--- src/rtl/display_arb_pkg.sv ---
// display_arb_pkg: shared types and defaults for the display arbiter.
//   rgb444_t    - 12-bit packed {r,g,b} pixel, 4 bits per channel
//   arb_state_e - ownership FSM states
//   ID_W        - width of a source index (owner_id, sel_id)
package display_arb_pkg;

   localparam int DEF_H_ACTIVE = 800;
   localparam int DEF_V_ACTIVE = 600;
   localparam int ID_W         = 3;

   typedef struct packed {
      logic [3:0] r;
      logic [3:0] g;
      logic [3:0] b;
   } rgb444_t;

   typedef enum logic [1:0] {
      IDLE  = 2'd0,
      DRAIN = 2'd1,
      OWN   = 2'd2
   } arb_state_e;

endpackage

--- src/rtl/rr_arbiter.sv ---
// rr_arbiter: round-robin pick over a request mask.
//   clk, arst_n - clock, async active-low reset
//   req_mask_i  - candidate sources
//   upd_i       - record upd_idx_i as the last owner
//   upd_idx_i   - index just granted
//   win_idx_o   - first requester after the last owner (wrapping)
//   win_vld_o   - at least one candidate present
module rr_arbiter
   import display_arb_pkg::*;
#(
   parameter int NUM_SRC = 3
) (
   input  logic               clk,
   input  logic               arst_n,
   input  logic [NUM_SRC-1:0] req_mask_i,
   input  logic               upd_i,
   input  logic [ID_W-1:0]    upd_idx_i,
   output logic [ID_W-1:0]    win_idx_o,
   output logic               win_vld_o
);

   logic [ID_W-1:0] last_q;

   always_ff @(posedge clk or negedge arst_n) begin
      if (!arst_n) last_q <= '0;
      else if (upd_i) last_q <= upd_idx_i;
   end

   // Search positions last+1, last+2, ... wrapping; the last owner itself
   // is visited last, so it only wins when nobody else asks.
   always_comb begin
      int pos;
      pos       = 0;
      win_idx_o = '0;
      win_vld_o = 1'b0;
      for (int k = 1; k <= NUM_SRC; k++) begin
         pos = (int'(last_q) + k) % NUM_SRC;
         for (int i = 0; i < NUM_SRC; i++) begin
            if (!win_vld_o && (i == pos) && req_mask_i[i]) begin
               win_vld_o = 1'b1;
               win_idx_o = ID_W'(i);
            end
         end
      end
   end

endmodule

--- src/rtl/display_arbiter.sv ---
// display_arbiter: shares the monitor RGB path between NUM_SRC sources.
// Ownership only changes on the last active pixel of a frame, and every
// handover shows BLANK_FRAMES black frames first.
//   clk, arst_n         - pixel clock, async active-low reset
//   h_coord, v_coord    - pixel position from display_ctrl
//   disp_enbl           - active-video qualifier
//   req                 - per-source level request
//   sel_valid, sel_id   - explicit owner selection pulse
//   src_rgb             - packed 4:4:4 pixels, source i at [12i+11:12i]
//   monitor_r/g/b       - registered pixel out (1 clk latency)
//   grant, owner_id     - one-hot owner / its index (registered)
//   blanking            - high while no source is shown (IDLE or DRAIN)
module display_arbiter
   import display_arb_pkg::*;
#(
   parameter int NUM_SRC      = 3,
   parameter int H_ACTIVE     = DEF_H_ACTIVE,
   parameter int V_ACTIVE     = DEF_V_ACTIVE,
   parameter int BLANK_FRAMES = 2,
   parameter int MIN_FRAMES   = 4
) (
   input  logic                  clk,
   input  logic                  arst_n,
   input  logic [10:0]           h_coord,
   input  logic [9:0]            v_coord,
   input  logic                  disp_enbl,
   input  logic [NUM_SRC-1:0]    req,
   input  logic                  sel_valid,
   input  logic [2:0]            sel_id,
   input  logic [NUM_SRC*12-1:0] src_rgb,
   output logic [3:0]            monitor_r,
   output logic [3:0]            monitor_g,
   output logic [3:0]            monitor_b,
   output logic [NUM_SRC-1:0]    grant,
   output logic [2:0]            owner_id,
   output logic                  blanking
);

   localparam logic [3:0] BLANK_LD = 4'(BLANK_FRAMES);
   localparam logic [7:0] MIN_LD   = 8'(MIN_FRAMES);

   arb_state_e         state_q;
   logic [NUM_SRC-1:0] grant_q;
   logic [ID_W-1:0]    owner_q, win_q, sel_id_q;
   logic               sel_pend_q, blank_q;
   logic [3:0]         drain_q;
   logic [7:0]         own_q, own_inc;
   rgb444_t            pix_q, pix_sel;

   logic               frame_end, drain_done;
   logic               owner_req, win_req, sel_tgt_req;
   logic               sel_in_ok, sel_eff_vld;
   logic [ID_W-1:0]    sel_eff_id;
   logic [NUM_SRC-1:0] arb_mask;
   logic [ID_W-1:0]    rr_idx;
   logic               rr_vld, rr_upd;

   assign frame_end = disp_enbl && (h_coord == 11'(H_ACTIVE - 1))
                                && (v_coord == 10'(V_ACTIVE - 1));

   // A select arriving on the frame_end cycle must take part in that
   // cycle's decision, so it bypasses the pending register here.
   assign sel_in_ok   = sel_valid && (int'(sel_id) < NUM_SRC);
   assign sel_eff_vld = sel_in_ok || sel_pend_q;
   assign sel_eff_id  = sel_in_ok ? sel_id : sel_id_q;

   assign own_inc    = (own_q >= MIN_LD) ? own_q : own_q + 8'd1;
   assign drain_done = (drain_q <= 4'd1);

   // While owning, arbitration only looks at the other sources.
   assign arb_mask = (state_q == OWN) ? (req & ~grant_q) : req;
   assign rr_upd   = frame_end && (state_q == DRAIN) && drain_done && win_req;

   always_comb begin
      owner_req   = 1'b0;
      win_req     = 1'b0;
      sel_tgt_req = 1'b0;
      pix_sel     = '0;
      for (int i = 0; i < NUM_SRC; i++) begin
         if (int'(owner_q) == i) begin
            owner_req = req[i];
            pix_sel   = src_rgb[12*i +: 12];
         end
         if (int'(win_q) == i)      win_req     = req[i];
         if (int'(sel_eff_id) == i) sel_tgt_req = req[i];
      end
   end

   rr_arbiter #(.NUM_SRC(NUM_SRC)) u_rr (
      .clk        (clk),
      .arst_n     (arst_n),
      .req_mask_i (arb_mask),
      .upd_i      (rr_upd),
      .upd_idx_i  (win_q),
      .win_idx_o  (rr_idx),
      .win_vld_o  (rr_vld)
   );

   always_ff @(posedge clk or negedge arst_n) begin
      if (!arst_n) begin
         state_q    <= IDLE;
         grant_q    <= '0;
         owner_q    <= '0;
         blank_q    <= 1'b1;
         win_q      <= '0;
         drain_q    <= '0;
         own_q      <= '0;
         sel_pend_q <= 1'b0;
         sel_id_q   <= '0;
      end else begin
         // Pending select: latest wins; selecting the current owner is a
         // no-op and drops whatever was pending.
         if (sel_in_ok) begin
            if ((state_q == OWN) && (sel_id == owner_q)) begin
               sel_pend_q <= 1'b0;
            end else begin
               sel_pend_q <= 1'b1;
               sel_id_q   <= sel_id;
            end
         end else if ((state_q == OWN) && (sel_id_q == owner_q)) begin
            sel_pend_q <= 1'b0;
         end

         if (frame_end) begin
            case (state_q)
               IDLE: begin
                  if (rr_vld) begin
                     win_q   <= rr_idx;
                     drain_q <= BLANK_LD;
                     state_q <= DRAIN;
                  end
               end
               DRAIN: begin
                  drain_q <= drain_done ? 4'd0 : drain_q - 4'd1;
                  if (drain_done) begin
                     // A winner that gave up during the black frames gets
                     // nothing; fall back and re-arbitrate from IDLE.
                     if (win_req) begin
                        state_q <= OWN;
                        grant_q <= NUM_SRC'(1) << win_q;
                        owner_q <= win_q;
                        own_q   <= '0;
                        blank_q <= 1'b0;
                     end else begin
                        state_q <= IDLE;
                     end
                  end
               end
               OWN: begin
                  own_q <= own_inc;
                  if (!owner_req) begin
                     grant_q <= '0;
                     blank_q <= 1'b1;
                     if (rr_vld) begin
                        win_q   <= rr_idx;
                        drain_q <= BLANK_LD;
                        state_q <= DRAIN;
                     end else begin
                        state_q <= IDLE;
                     end
                  end else if (sel_eff_vld && (sel_eff_id != owner_q) && sel_tgt_req) begin
                     // Explicit select ignores the minimum hold time.
                     grant_q    <= '0;
                     blank_q    <= 1'b1;
                     win_q      <= sel_eff_id;
                     drain_q    <= BLANK_LD;
                     state_q    <= DRAIN;
                     sel_pend_q <= 1'b0;
                  end else if ((own_inc >= MIN_LD) && rr_vld) begin
                     grant_q <= '0;
                     blank_q <= 1'b1;
                     win_q   <= rr_idx;
                     drain_q <= BLANK_LD;
                     state_q <= DRAIN;
                  end
               end
               default: state_q <= IDLE;
            endcase
         end
      end
   end

   // Pixel stage: black unless a source owns the screen and video is active.
   always_ff @(posedge clk or negedge arst_n) begin
      if (!arst_n) pix_q <= '0;
      else         pix_q <= ((state_q == OWN) && disp_enbl) ? pix_sel : '0;
   end

   assign monitor_r = pix_q.r;
   assign monitor_g = pix_q.g;
   assign monitor_b = pix_q.b;
   assign grant     = grant_q;
   assign owner_id  = owner_q;
   assign blanking  = blank_q;

endmodule

--- config.mk ---
export PLATFORM = asap7
export DESIGN_NAME = display_arbiter
export DESIGN_NICKNAME = d
export VERILOG_FILES = /design/src/rtl/display_arb_pkg.sv /design/src/rtl/rr_arbiter.sv /design/src/rtl/display_arbiter.sv
export SDC_FILE = /design/constraint.sdc
export NUM_CORES = 1
export LEC_CHECK = 0
export BUFFER_PORTS_ARGS = -buffer_cell BUFx4_ASAP7_75t_R
export CAP_MARGIN = 10
export CORE_MARGIN = 0.5
export CORE_UTILIZATION = 52
export CORNER = TC
export DETAILED_ROUTE_END_ITERATION = 6
export PLACE_DENSITY = 0.79
export SLEW_MARGIN = 10
export SYNTH_ARGS = -nofsm -noshare
export SYNTH_HDL_FRONTEND = slang
export SYNTH_HIERARCHICAL = 1
export SYNTH_MINIMUM_KEEP_SIZE = 0
export SYNTH_SLANG_ARGS = --single-unit
--- constraint.sdc ---
# times in ps, capacitances in fF
create_clock -name clk -period 740 [get_ports clk]
set_input_delay 222 -clock clk [delete_from_list [all_inputs] [get_ports clk]]
set_output_delay 222 -clock clk [all_outputs]
set_load 0.5 [all_outputs]
==> impl_metrics.tcl, run 1 <==
set metrics [dict create \
    post-layout-total-power_uw 106.1 \
    die-width_um 10.16 \
    worstMarginPinSlew_ps 147.2 \
    grt_setup_unrepaired "false" \
    internal_uw 70.42 \
    initial_core_utilization_pct 53.99 \
    ir_worst_vdd_v 0.0005907 \
    total_switching_power_uw 35.61 \
    syn-instance-count 325 \
    via_per_inst 6.611 \
    rrSetupSlack_ps 263 \
    slowest_stage "DFFASRHQNx1_ASAP7_75t_R" \
    clockPowerShare_pct 30.6 \
    routed-via-count 3345 \
    cts_resized 0 \
    die_area_um2 103.2 \
    run_status "finished, final reports clean" \
    power_dens_cells_mw_per_mm2 1935 \
    min-delay-path-class "register to register" \
    globalRoute.totalOverflow 0 \
    slew-limit-headroom_pct 54.01 \
    cp_cell_sequence "INVx1 -> BUFx4" \
    number_of_cell_rows 33 \
    root_buffer_cell "BUFx2_ASAP7_75t_R" \
    ios 86 \
    clock_tree.htree_level_count 2 \
    grt.total_usage_pct 11.11 \
    place_area_um2 54.24 \
    cp_slowest_stage_delay_ps 125 \
    net_total_in_the_final_layout 506 \
    final-hold-violation-count 0 \
    drv.max_cap_violation_count 0 \
    timing.final.setup_violations 0 \
    fin_area_um2 54.82 \
    n_antenna_cell 0 \
    drt_wl_total_um 885 \
    clock.fmax_mhz 1801 \
    total_negative_setup_slacks_ps 0 \
    flow.area_growth_from_synthesis_pct 25.63 \
    floorplan.die.height_um 10.16 \
    tritoncts.num_buffers 5 \
    number_of_global_route_vias_before_repair 3268 \
    power.share.sequential_pct 43.4 \
    layout-drive-gt1-share_pct 39.55 \
    dp_hpwl_um 695.7 \
    post_cts_hold_buffer_count 0 \
    finalCriticalPeriod_ps 555.4 \
    final.period_utilization_pct 75.05 \
    global_route_wire_length_before_repair_um 1453 \
    arrival_ps 333 \
    netSwitchingFraction_pct 33.57 \
    tritoncts_clock_tree "built" \
    wire_per_inst_um 1.749 \
    netlist_area_um2 43.64 \
    hold_end "own_q[4]$_DFFE_PN0P_" \
    power_frac_comb_pct 25.9 \
    worst_hold_path.num_cells 1 \
    clock_sink_count 43 \
    worst-endpoint-required_ps 518 \
    insertion_delay_ps 56 \
    cellLeakagePower_uw 0.04486 \
    seq_area_frac_synth_pct 37.35 \
    worstReg2RegStart "owner_id[1]$_DFFE_PN0P_" \
    clock_path_buffers 2 \
    crit_fanout 19 \
    core_um2 80.83 \
    drt_pass1_iterations 4 \
    antenna_violating_nets_post_route 0 \
    postCtsSetupBuffers 0 \
    grt_max_degree 44 \
    drt-initial-drc-count 74 \
    average_cell_area_after_synthesis_um2 0.1343 \
    synth.distinct_cells 39 \
    cts.reportedPaths.clkPinSlew_ps 41 \
    element_type_at_the_critical_path_start "register" \
    finalWeightedCongestion 0.5335 \
    io_buffer_count 85 \
    setup.worst_path.class "register to output port" \
    regToRegEndpoint "grant[0]$_DFFE_PN0P_" \
    setup.worst_path.end_class "output port" \
    reg2regPathDepth 7 \
    synth.ff_latch_count 43 \
    clock_skew_ps 6.341 \
    fin_worst_hold_slack_ps 57.25 \
    yosysWarnings 33 \
    finalMaxSlewViolations 0 \
    drc 0 \
    worstHoldStart "own_q[4]$_DFFE_PN0P_" \
]
-- cells in the final DEF, fill, tap and decap left out --
master | netlist | layout
AND2x2_ASAP7_75t_R | 35 | 35
AND3x1_ASAP7_75t_R | 19 | 19
AND4x1_ASAP7_75t_R | 8 | 8
AND5x1_ASAP7_75t_R | 6 | 6
AO21x1_ASAP7_75t_R | 28 | 28
AO21x2_ASAP7_75t_R | 3 | 3
AO221x2_ASAP7_75t_R | 1 | 1
AO222x2_ASAP7_75t_R | 1 | 1
AO22x1_ASAP7_75t_R | 13 | 13
AO22x2_ASAP7_75t_R | 2 | 2
AO31x2_ASAP7_75t_R | 6 | 6
AO32x1_ASAP7_75t_R | 2 | 2
AO32x2_ASAP7_75t_R | 1 | 1
AOI21x1_ASAP7_75t_R | 5 | 5
AOI22x1_ASAP7_75t_R | 3 | 3
BUFx2_ASAP7_75t_R | 11 | 6
BUFx4_ASAP7_75t_R | 0 | 85
DFFASRHQNx1_ASAP7_75t_R | 43 | 43
INVx1_ASAP7_75t_R | 38 | 38
INVx2_ASAP7_75t_R | 2 | 2
INVx3_ASAP7_75t_R | 0 | 2
INVx5_ASAP7_75t_R | 1 | 1
NAND2x1_ASAP7_75t_R | 15 | 15
NAND3x1_ASAP7_75t_R | 5 | 5
NOR2x1_ASAP7_75t_R | 17 | 17
NOR3x1_ASAP7_75t_R | 1 | 1
OA211x2_ASAP7_75t_R | 3 | 3
OA21x2_ASAP7_75t_R | 14 | 14
OA22x2_ASAP7_75t_R | 2 | 2
OA31x2_ASAP7_75t_R | 2 | 2
OAI21x1_ASAP7_75t_R | 3 | 3
OAI22x1_ASAP7_75t_R | 1 | 1
OR3x1_ASAP7_75t_R | 11 | 11
OR4x1_ASAP7_75t_R | 4 | 4
TIEHIx1_ASAP7_75t_R | 2 | 43
TIELOx1_ASAP7_75t_R | 1 | 1
XNOR2x2_ASAP7_75t_R | 5 | 5
XOR2x2_ASAP7_75t_R | 3 | 3
-- worst max-delay path, delay by kind of cell (launching register included) --
kind                   cells  cell delay, ps
flip-flops                 1             125
buffers and inverters      2             146
-- routing by layer --
layer / wire length [um] / vias to the layer above / track usage [%]
M7: 0 / - / 0
M3: 446 / 206 / 22.91
M2: 312 / 1778 / 25.32
M4: 82 / 55 / 2.908
M1: - / 1306 / -
M5: 44 / 0 / 3.184
M6: 0 / 0 / 0
-- cells by family (layout without fill, tap and decap cells) --
kind of cell / after synthesis / in the layout / share of synthesized area, %
AOI/OAI and AO/OA: 90 / 90 / 24.92
xor gates and xnor gates: 8 / 8 / 2.940
buffers and inverters: 60 / 134 / 8.420
DFF: 43 / 43 / 37.35
other: 3 / 44 / 0.3007
and+or+nand+nor: 121 / 121 / 26.06
-- power by group through the flow --
stage	Clock (uW)	Combinational [uW]	Sequential [uW]
CTS	32.9	27.5	46.1
detailed placement	0	27.4	47.8
floorplan	0	15.8	47.6
finish	32.5	27.5	46.1
global route	34.5	28.8	46.1
global placement	0	27.2	47.8
-- cell type report --
class	instances	area (um^2)
timing repair buffer	85	8.675
clock buffer	6	0.4374
tap	66	1.925
clock inverter	2	0.1458
sequential	43	16.30
tie	44	1.925
inverter	41	1.881
multi-input combinational	219	23.53
fill	433	26.01
-- Yosys cell counts, drive strengths merged --
cell	n	area, um^2
DFFASRHQN	43	16.30
AO31	6	1.400
OA22	2	0.2916
AO32	3	0.3645
OA21	14	1.429
INV	41	1.881
XOR2	3	0.4811
OAI22	1	0.1458
NAND2	15	1.312
AO21	31	2.756
NOR3	1	0.1604
OA211	3	0.3499
XNOR2	5	0.8019
AND4	8	0.8165
OAI21	3	0.3499
BUF	19	1.793
NOR2	17	1.487
AO222	1	0.1750
AND5	6	0.6998
AO22	15	1.997
AO221	1	0.1604
TIEHI	2	0.08748
AND3	19	1.662
TIELO	1	0.04374
AOI22	3	0.4374
NAND3	5	0.8019
OA31	2	0.4374
AOI21	5	0.5832
AND2	35	3.062
OR3	11	0.9623
OR4	4	0.4082
-- sequential cells by signal (all words and copies together) (netlist names), 2 cells and up --
register and count:
grant 3, drain_q 4, own_q 8, monitor_g 4, sel_id_q 3, monitor_r 4
owner_id 3, win_q 3, monitor_b 4, u_rr/last_q 3, state_q 2
-- through the flow --
stage                     std cells  setup WS, ps  utilization (%)
after global routing            506         173.3            67.82
final                           506         184.6            67.82
after detailed placement        498         190.9            67.10
after global placement          498         196.9            67.10
after CTS                       506         188.9            67.82
after floorplan                 366         250.8                -
-- worst max-delay path by stage --
stage / cells past startpoint / end / startpoint / slack, ps
floorplan: 9 / win_q[0]$_DFFE_PN0P_ / sel_valid / 251
global placement: 6 / owner_id[1]$_DFFE_PN0P_ / h_coord[1] / 197
detailed placement: 6 / owner_id[1]$_DFFE_PN0P_ / h_coord[1] / 191
CTS: 2 / owner_id[1] / owner_id[1]$_DFFE_PN0P_ / 189
global route: 2 / owner_id[1] / owner_id[1]$_DFFE_PN0P_ / 173
finish: 2 / owner_id[1] / owner_id[1]$_DFFE_PN0P_ / 185
No activity file was read; power rests on OpenSTA's default activity.
==> run 2: changes to the inputs <==
Settings changed: ABC_AREA from default to 1, CORE_UTILIZATION 52 to 50, PLACE_DENSITY 0.79 to 0.78.
Clock period 740 ps to 450 ps, I/O delays scaled along.
==> run 2 against run 1 <==
Via count increased by 14%. Sequential share of layout area is 2.9 points lower. Combinational power is 92% higher. Register-to-register slack got worse by 200 ps. Critical endpoint is now win_q[0]$_DFFE_PN0P_. Clock skew increased by 1.2 ps. Global-route usage is 0.49 points lower. Setup slack got worse by 120 ps. Design area up 11%.
==> impl_metrics.tcl, run 2 <==
set metrics [dict create \
    run_status "finished, final reports clean" \
    n_antenna_cell 0 \
    cp_top_family "simple AND/OR/NAND/NOR gates" \
    average_cell_area_after_synthesis_um2 0.1251 \
    groute.layer.m4.usage_pct 3.418 \
    insertion_delay_ps 58 \
    worstPathBufferInverterCount 2 \
    multi_input_area_um2 27.35 \
    m3RoutedLength_um 509 \
    power.share.sequential_pct 40.5 \
    netSwitchingFraction_pct 35.23 \
    synth.ff_latch_count 43 \
    drc 0 \
    setup.worst_path.class "register to register" \
    finalMaxSlewViolations 0 \
    regArea_um2 16.30 \
    worstMarginPinSlew_ps 107.8 \
    net_total_in_the_final_layout 577 \
    syn-instance-count 387 \
    slowest_stage "DFFASRHQNx1_ASAP7_75t_R" \
    rrSetupSlack_ps 66 \
    flow.area_growth_from_synthesis_pct 25.35 \
    filler_cell_count 521 \
    antenna_violating_nets_post_route 0 \
    reg2regPathDepth 9 \
    clockPowerShare_pct 32.6 \
    clock_tree.htree_level_count 2 \
    final-hold-violation-count 0 \
    global_route_m3_usage_pct 22.80 \
    seq_area_frac_synth_pct 33.66 \
    tritoncts_clock_tree "built" \
    die-width_um 10.84 \
    root_buffer_cell "BUFx2_ASAP7_75t_R" \
    most-common-layout-cells "85 x BUFx4_ASAP7_75t_R, 63 x INVx1_ASAP7_75t_R, 43 x DFFASRHQNx1_ASAP7_75t_R, 43 x TIEHIx1_ASAP7_75t_R, 34 x OAI21x1_ASAP7_75t_R" \
    cp_cell_sequence "INVx4 -> AND3x1 -> AND2x2 -> OAI22x1 -> OAI21x1 -> NAND2x1 -> INVx1 -> NAND2x1 -> OAI21x1" \
    cp_slowest_stage_delay_ps 99 \
    detail_route.wirelength.m2_um 349 \
    clock.fmax_mhz 2608 \
    globalRoute.totalOverflow 0 \
    largest_register_ffs 8 \
    timing.final.setup_violations 0 \
    regToRegEndpoint "win_q[0]$_DFFE_PN0P_" \
    total_switching_power_uw 69.29 \
    global_route_wire_length_before_repair_um 1667 \
    via_per_inst 6.556 \
    dp_hpwl_um 790.5 \
    element_type_at_the_critical_path_start "register" \
    cts.reportedPaths.clkPinSlew_ps 46 \
    fin_area_um2 60.70 \
    post_cts_hold_buffer_count 0 \
    cellLeakagePower_uw 0.05107 \
    worstReg2RegStart "owner_id[0]$_DFFE_PN0P_" \
    worst-endpoint-required_ps 489 \
    die_area_um2 117.5 \
    postCtsSetupBuffers 0 \
    wire_per_inst_um 1.678 \
    total_negative_setup_slacks_ps 0 \
    io_buffer_count 85 \
    synth-async-reset-ratio_pct 100.0 \
    drt-initial-drc-count 80 \
    hold_end "drain_q[3]$_DFFE_PN0P_" \
    final_common_cell "BUFx4_ASAP7_75t_R" \
    gr_layer_usage_m2_pct 23.16 \
    postSynth.topFlopCell "DFFASRHQNx1_ASAP7_75t_R" \
    core_um2 95.00 \
    clock_skew_ps 7.519 \
    drt_wl_total_um 978 \
    routed-via-count 3822 \
    number_of_cell_rows 36 \
    setup.worst_path.end_class "register" \
    grt.total_usage_pct 10.63 \
    clock_sink_count 43 \
    post-synth-top-area-cell "DFFASRHQNx1_ASAP7_75t_R" \
    synth.area.top_cells "DFFASRHQNx1_ASAP7_75t_R 34%, OAI21x1_ASAP7_75t_R 8.2%, NOR2x1_ASAP7_75t_R 6.0%" \
    grt_most_used_layer "M2" \
    cts_resized 0 \
    layout-drive-gt1-share_pct 29.75 \
    tritoncts.num_buffers 5 \
    drt_pass1_iterations 3 \
    finalWeightedCongestion 0.5561 \
    netlist_area_um2 48.42 \
    ios 86 \
    grt_max_degree 44 \
    floorplan.die.height_um 10.84 \
    wl_m4_um 99 \
    number_of_global_route_vias_before_repair 3755 \
    synth_top_area_share_pct 33.66 \
    power_frac_comb_pct 26.9 \
    yosysWarnings 33 \
    synthMostInstantiatedCell "INVx1_ASAP7_75t_R" \
    initial_core_utilization_pct 50.97 \
    power_dens_cells_mw_per_mm2 3240 \
    worstHoldStart "drain_q[3]$_DFFE_PN0P_" \
    min-delay-path-class "register to register" \
    finalCriticalPeriod_ps 383.5 \
    synth_commonest_cells "63 x INVx1_ASAP7_75t_R, 43 x DFFASRHQNx1_ASAP7_75t_R, 34 x OAI21x1_ASAP7_75t_R, 33 x NOR2x1_ASAP7_75t_R, 26 x AO21x1_ASAP7_75t_R" \
    grt_setup_unrepaired "false" \
    regMostFlops "own_q" \
    worst_hold_path.num_cells 1 \
    final.period_utilization_pct 85.22 \
    crit_fanout 13 \
    drv.max_cap_violation_count 0 \
    synth.distinct_cells 37 \
    arrival_ps 423 \
    clock_path_buffers 2 \
    place_area_um2 59.95 \
    timing.critical_path.depth 9 \
    internal_uw 127.3 \
    ir_worst_vdd_v 0.001489 \
    slew-limit-headroom_pct 66.30 \
]
==> run 2: cell types whose count changed after synthesis, sizes merged, moves of 6 or more <==
cell,change
AND2,-13
NOR2,+17
AO31,-6
AO22,-12
AOI21,+12
NAND3,+8
NAND2,+12
OAI21,+31
OA21,-8
INV,+27
AO32,+9
==> run 2: how the worst max path moves through the flow <==
stage,startpoint,endpoint,slack (ps)
final,owner_id[0]$_DFFE_PN0P_,win_q[0]$_DFFE_PN0P_,66
after global routing,owner_id[0]$_DFFE_PN0P_,win_q[0]$_DFFE_PN0P_,56
after CTS,owner_id[0]$_DFFE_PN0P_,win_q[0]$_DFFE_PN0P_,69
after detailed placement,sel_id[2],grant[1]$_DFFE_PN0P_,31
after global placement,sel_id[2],grant[1]$_DFFE_PN0P_,35
after floorplan,state_q[0]$_DFFE_PN0P_,drain_q[3]$_DFFE_PN0P_,36
==> run 2: power groups by stage <==
stage | logic (uW) | clock network, uW | registers [uW]
final | 52.9 | 64.2 | 79.6
after CTS | 52.8 | 64.5 | 79.6
after detailed placement | 52.7 | 0 | 82.7
after global placement | 52.0 | 0 | 82.8
after global routing | 55.5 | 67.5 | 79.7
after floorplan | 32.3 | 0 | 82.6
==> run 2: kinds of logic (layout without fill, tap and decap cells) <==
logic type | after synthesis | after routing | share of synthesized area (%)
simple gates | 144 | 144 | 29.99
compound gates | 106 | 106 | 24.24
buf+inv | 84 | 167 | 9.575
flops | 43 | 43 | 33.66
xor+xnor | 6 | 6 | 1.987
other cells | 3 | 44 | 0.2710
fa+ha+maj | 1 | 1 | 0.2710
==> run 2: through the flow <==
step / hold slack, ps / power [uW] / setup slack, ps / util, % / instances
after global routing: 57.24 / 202.7 / 55.99 / 63.89 / 583
after CTS: 54.98 / 196.9 / 69.20 / 63.89 / 583
after detailed placement: 56.85 / 135.4 / 31.16 / 63.11 / 575
after floorplan: 53.29 / 114.9 / 35.60 / - / 428
final: 54.59 / 196.7 / 66.49 / 63.89 / 583
after global placement: 56.16 / 134.8 / 34.90 / 63.11 / 575
==> run 2: cell type report <==
| type | count | share of cell area [%] |
|---|---|---|
| clock buffers | 6 | 0.9368 |
| clock inverters | 2 | 0.2883 |
| inverters | 68 | 5.068 |
| multi-input cells | 257 | 45.06 |
| flip-flops and latches | 43 | 26.86 |
| well taps | 72 | 3.459 |
| tie cells | 44 | 3.171 |
| repair buffers | 91 | 15.16 |
==> run 2: metal layers <==
layer	vias up	share of wire, %
M7	-	0
M2	2040	36
M3	260	52
M4	33	10
M1	1489	-
M6	0	0
M5	0	2.0
==> run 3: changes to the inputs <==
--- a/config.mk
+++ b/config.mk
@@ -10,8 +10,10 @@
 export CAP_MARGIN = 10
 export CORE_MARGIN = 0.5
-export CORE_UTILIZATION = 50
+export CORE_UTILIZATION = 51
 export CORNER = TC
+export CTS_BUF_LIST = BUFx8_ASAP7_75t_R
 export DETAILED_ROUTE_END_ITERATION = 6
-export PLACE_DENSITY = 0.78
+export PLACE_DENSITY = 0.8
+export SKIP_LAST_GASP = 1
 export SLEW_MARGIN = 10
 export SYNTH_ARGS = -nofsm -noshare
==> constraint.sdc (replaced) <==
# times in ps, capacitances in fF
create_clock -name clk -period 450 [get_ports clk]
set_input_delay 135 -clock clk [delete_from_list [all_inputs] [get_ports clk]]
set_output_delay 135 -clock clk [all_outputs]
set_load 2 [all_outputs]
==> run 3 against run 2 <==
Power rose by 11%. Via count fell by 1.4%. Core utilization rose by 3.0 points. Final cell count fell by 0.34%. Largest power group is now clock.
==> impl_metrics.tcl, run 3 (same netlist as run 2, synthesis figures left out) <==
set metrics [dict create \
    cp_top_family "simple AND/OR/NAND/NOR gates" \
    worstPathBufferInverterCount 3 \
    globalRoute.totalOverflow 0 \
    clock_skew_ps 2.610 \
    initial_core_utilization_pct 53.01 \
    internal_uw 146.9 \
    grt_setup_unrepaired "false" \
    cellLeakagePower_uw 0.05177 \
    crit_fanout 7 \
    cts_resized 0 \
    setup_ws_ps 60.95 \
    insertion_delay_ps 49 \
    cp_slowest_stage_delay_ps 89 \
    run_status "finished, final reports clean" \
    tritoncts.num_buffers 5 \
    tritoncts_clock_tree "built" \
    number_of_cell_rows 35 \
    global_route_wire_length_before_repair_um 1573 \
    dpl_worst_slack_ps 17.60 \
    largest_register_ffs 8 \
    min-delay-path-class "register to register" \
    timing.critical_path.mode_cell "INVx1_ASAP7_75t_R" \
    io_buffer_count 85 \
    clock_path_buffers 2 \
    clock.fmax_mhz 2570 \
    filler_cell_count 532 \
    regMostFlops "own_q" \
    fin_worst_hold_slack_ps 58.21 \
    drc 0 \
    slew-limit-headroom_pct 67.25 \
    clock_tree.htree_level_count 2 \
    die-width_um 10.74 \
    post_cts_hold_buffer_count 0 \
    worst-endpoint-required_ps 481 \
    power_dens_cells_mw_per_mm2 3578 \
    drv.max_cap_violation_count 0 \
    reg2regPathDepth 11 \
    finalWeightedCongestion 0.5626 \
    drt-initial-drc-count 96 \
    net_total_in_the_final_layout 577 \
    clockPowerShare_pct 39.0 \
    timing.critical_path.depth 11 \
    drt_pass1_iterations 4 \
    die_area_um2 115.4 \
    antenna_violating_nets_post_route 0 \
    post-layout-total-power_uw 218.5 \
    final-hold-violation-count 0 \
    core_um2 91.34 \
    finalMaxSlewViolations 0 \
    drt_wl_total_um 954 \
    cts.reportedPaths.clkPinSlew_ps 18 \
    power_frac_comb_pct 24.1 \
    final.period_utilization_pct 86.46 \
    flow.area_growth_from_synthesis_pct 26.11 \
    postCtsSetupBuffers 0 \
    placed_cells 573 \
    power.share.sequential_pct 36.9 \
    final_common_cell "BUFx4_ASAP7_75t_R" \
    ir_worst_vdd_v 0.001747 \
    worstMarginPinSlew_ps 104.8 \
    worst_hold_path.num_cells 1 \
    floorplan.die.height_um 10.74 \
    setup.worst_path.end_class "register" \
    grt_max_degree 44 \
    element_type_at_the_critical_path_start "register" \
    total_negative_setup_slacks_ps 0 \
    layout_cells_excl_fill 581 \
    setup.worst_path.class "register to register" \
    timing.final.setup_violations 0 \
    root_buffer_cell "BUFx8_ASAP7_75t_R" \
    clock_sink_count 43 \
    dp_hpwl_um 788.9 \
    ios 86 \
    wire_per_inst_um 1.642 \
    n_antenna_cell 0 \
    layout-drive-gt1-share_pct 29.75 \
    grt.total_usage_pct 10.53 \
    finalCriticalPeriod_ps 389.1 \
    number_of_global_route_vias_before_repair 3668 \
    netSwitchingFraction_pct 32.72 \
    cp_cell_sequence "INVx1 -> NOR2x1 -> INVx1 -> OA21x2 -> OR3x1 -> INVx1 -> OAI21x1 -> NAND2x1 -> AND2x2 -> NOR2x1 -> AOI21x1" \
    slowest_stage "DFFASRHQNx1_ASAP7_75t_R" \
    arrival_ps 420 \
    via_per_inst 6.485 \
    routed-via-count 3768 \
    most-common-layout-cells "85 x BUFx4_ASAP7_75t_R, 63 x INVx1_ASAP7_75t_R, 43 x DFFASRHQNx1_ASAP7_75t_R, 43 x TIEHIx1_ASAP7_75t_R, 34 x OAI21x1_ASAP7_75t_R" \
    total_switching_power_uw 71.48 \
]
-- run 3: per-layer routing --
metal	part of all wire [%]	global-route usage, %	up-vias	wire length, um
M7	0	0	-	0
M6	0	0	0	0
M5	4.8	2.678	0	46
M4	11	3.341	57	103
M3	50	21.94	251	480
M2	34	23.46	1972	323
M1	-	-	1488	-
-- run 3: through the flow --
step	utilization (%)	area (um^2)
2_1_floorplan	-	50.21
3_3_place_gp	65.57	59.89
3_5_place_dp	65.57	59.89
4_1_cts	66.85	61.06
5_1_grt	66.85	61.06
6_report	66.85	61.06
-- run 3: area by class of cell --
class	count	area (um^2)	share of cell area (%)
inverter	68	3.076	5.038
multi-input combinational	257	27.35	44.79
clock inverter	3	0.2916	0.4776
tie	44	1.925	3.152
sequential	43	16.30	26.70
clock buffer	5	0.8748	1.433
tap	70	2.041	3.343
timing repair buffer	91	9.200	15.07
-- run 3: final timing paths --
path / from / to / slack [ps]
hold reg to reg: own_q[4]$_DFFE_PN0P_ / own_q[4]$_DFFE_PN0P_ / 58
min in group asynchronous: arst_n / own_q[6]$_DFFE_PN0P_ / 102
hold / removal: own_q[4]$_DFFE_PN0P_ / own_q[4]$_DFFE_PN0P_ / 58
setup / recovery: state_q[0]$_DFFE_PN0P_ / drain_q[3]$_DFFE_PN0P_ / 61
max in group asynchronous: arst_n / blanking$_DFFE_PN1P_ / 294
setup reg to reg: state_q[0]$_DFFE_PN0P_ / drain_q[3]$_DFFE_PN0P_ / 61
-- run 3: power groups by stage --
stage	registers (uW)	logic, uW	clock network (uW)
final	80.6	52.6	85.3
after global routing	80.6	55.0	89.0
after CTS	80.6	52.6	86.3
after detailed placement	82.8	52.5	0
after global placement	82.8	51.9	0
after floorplan	82.6	32.3	0
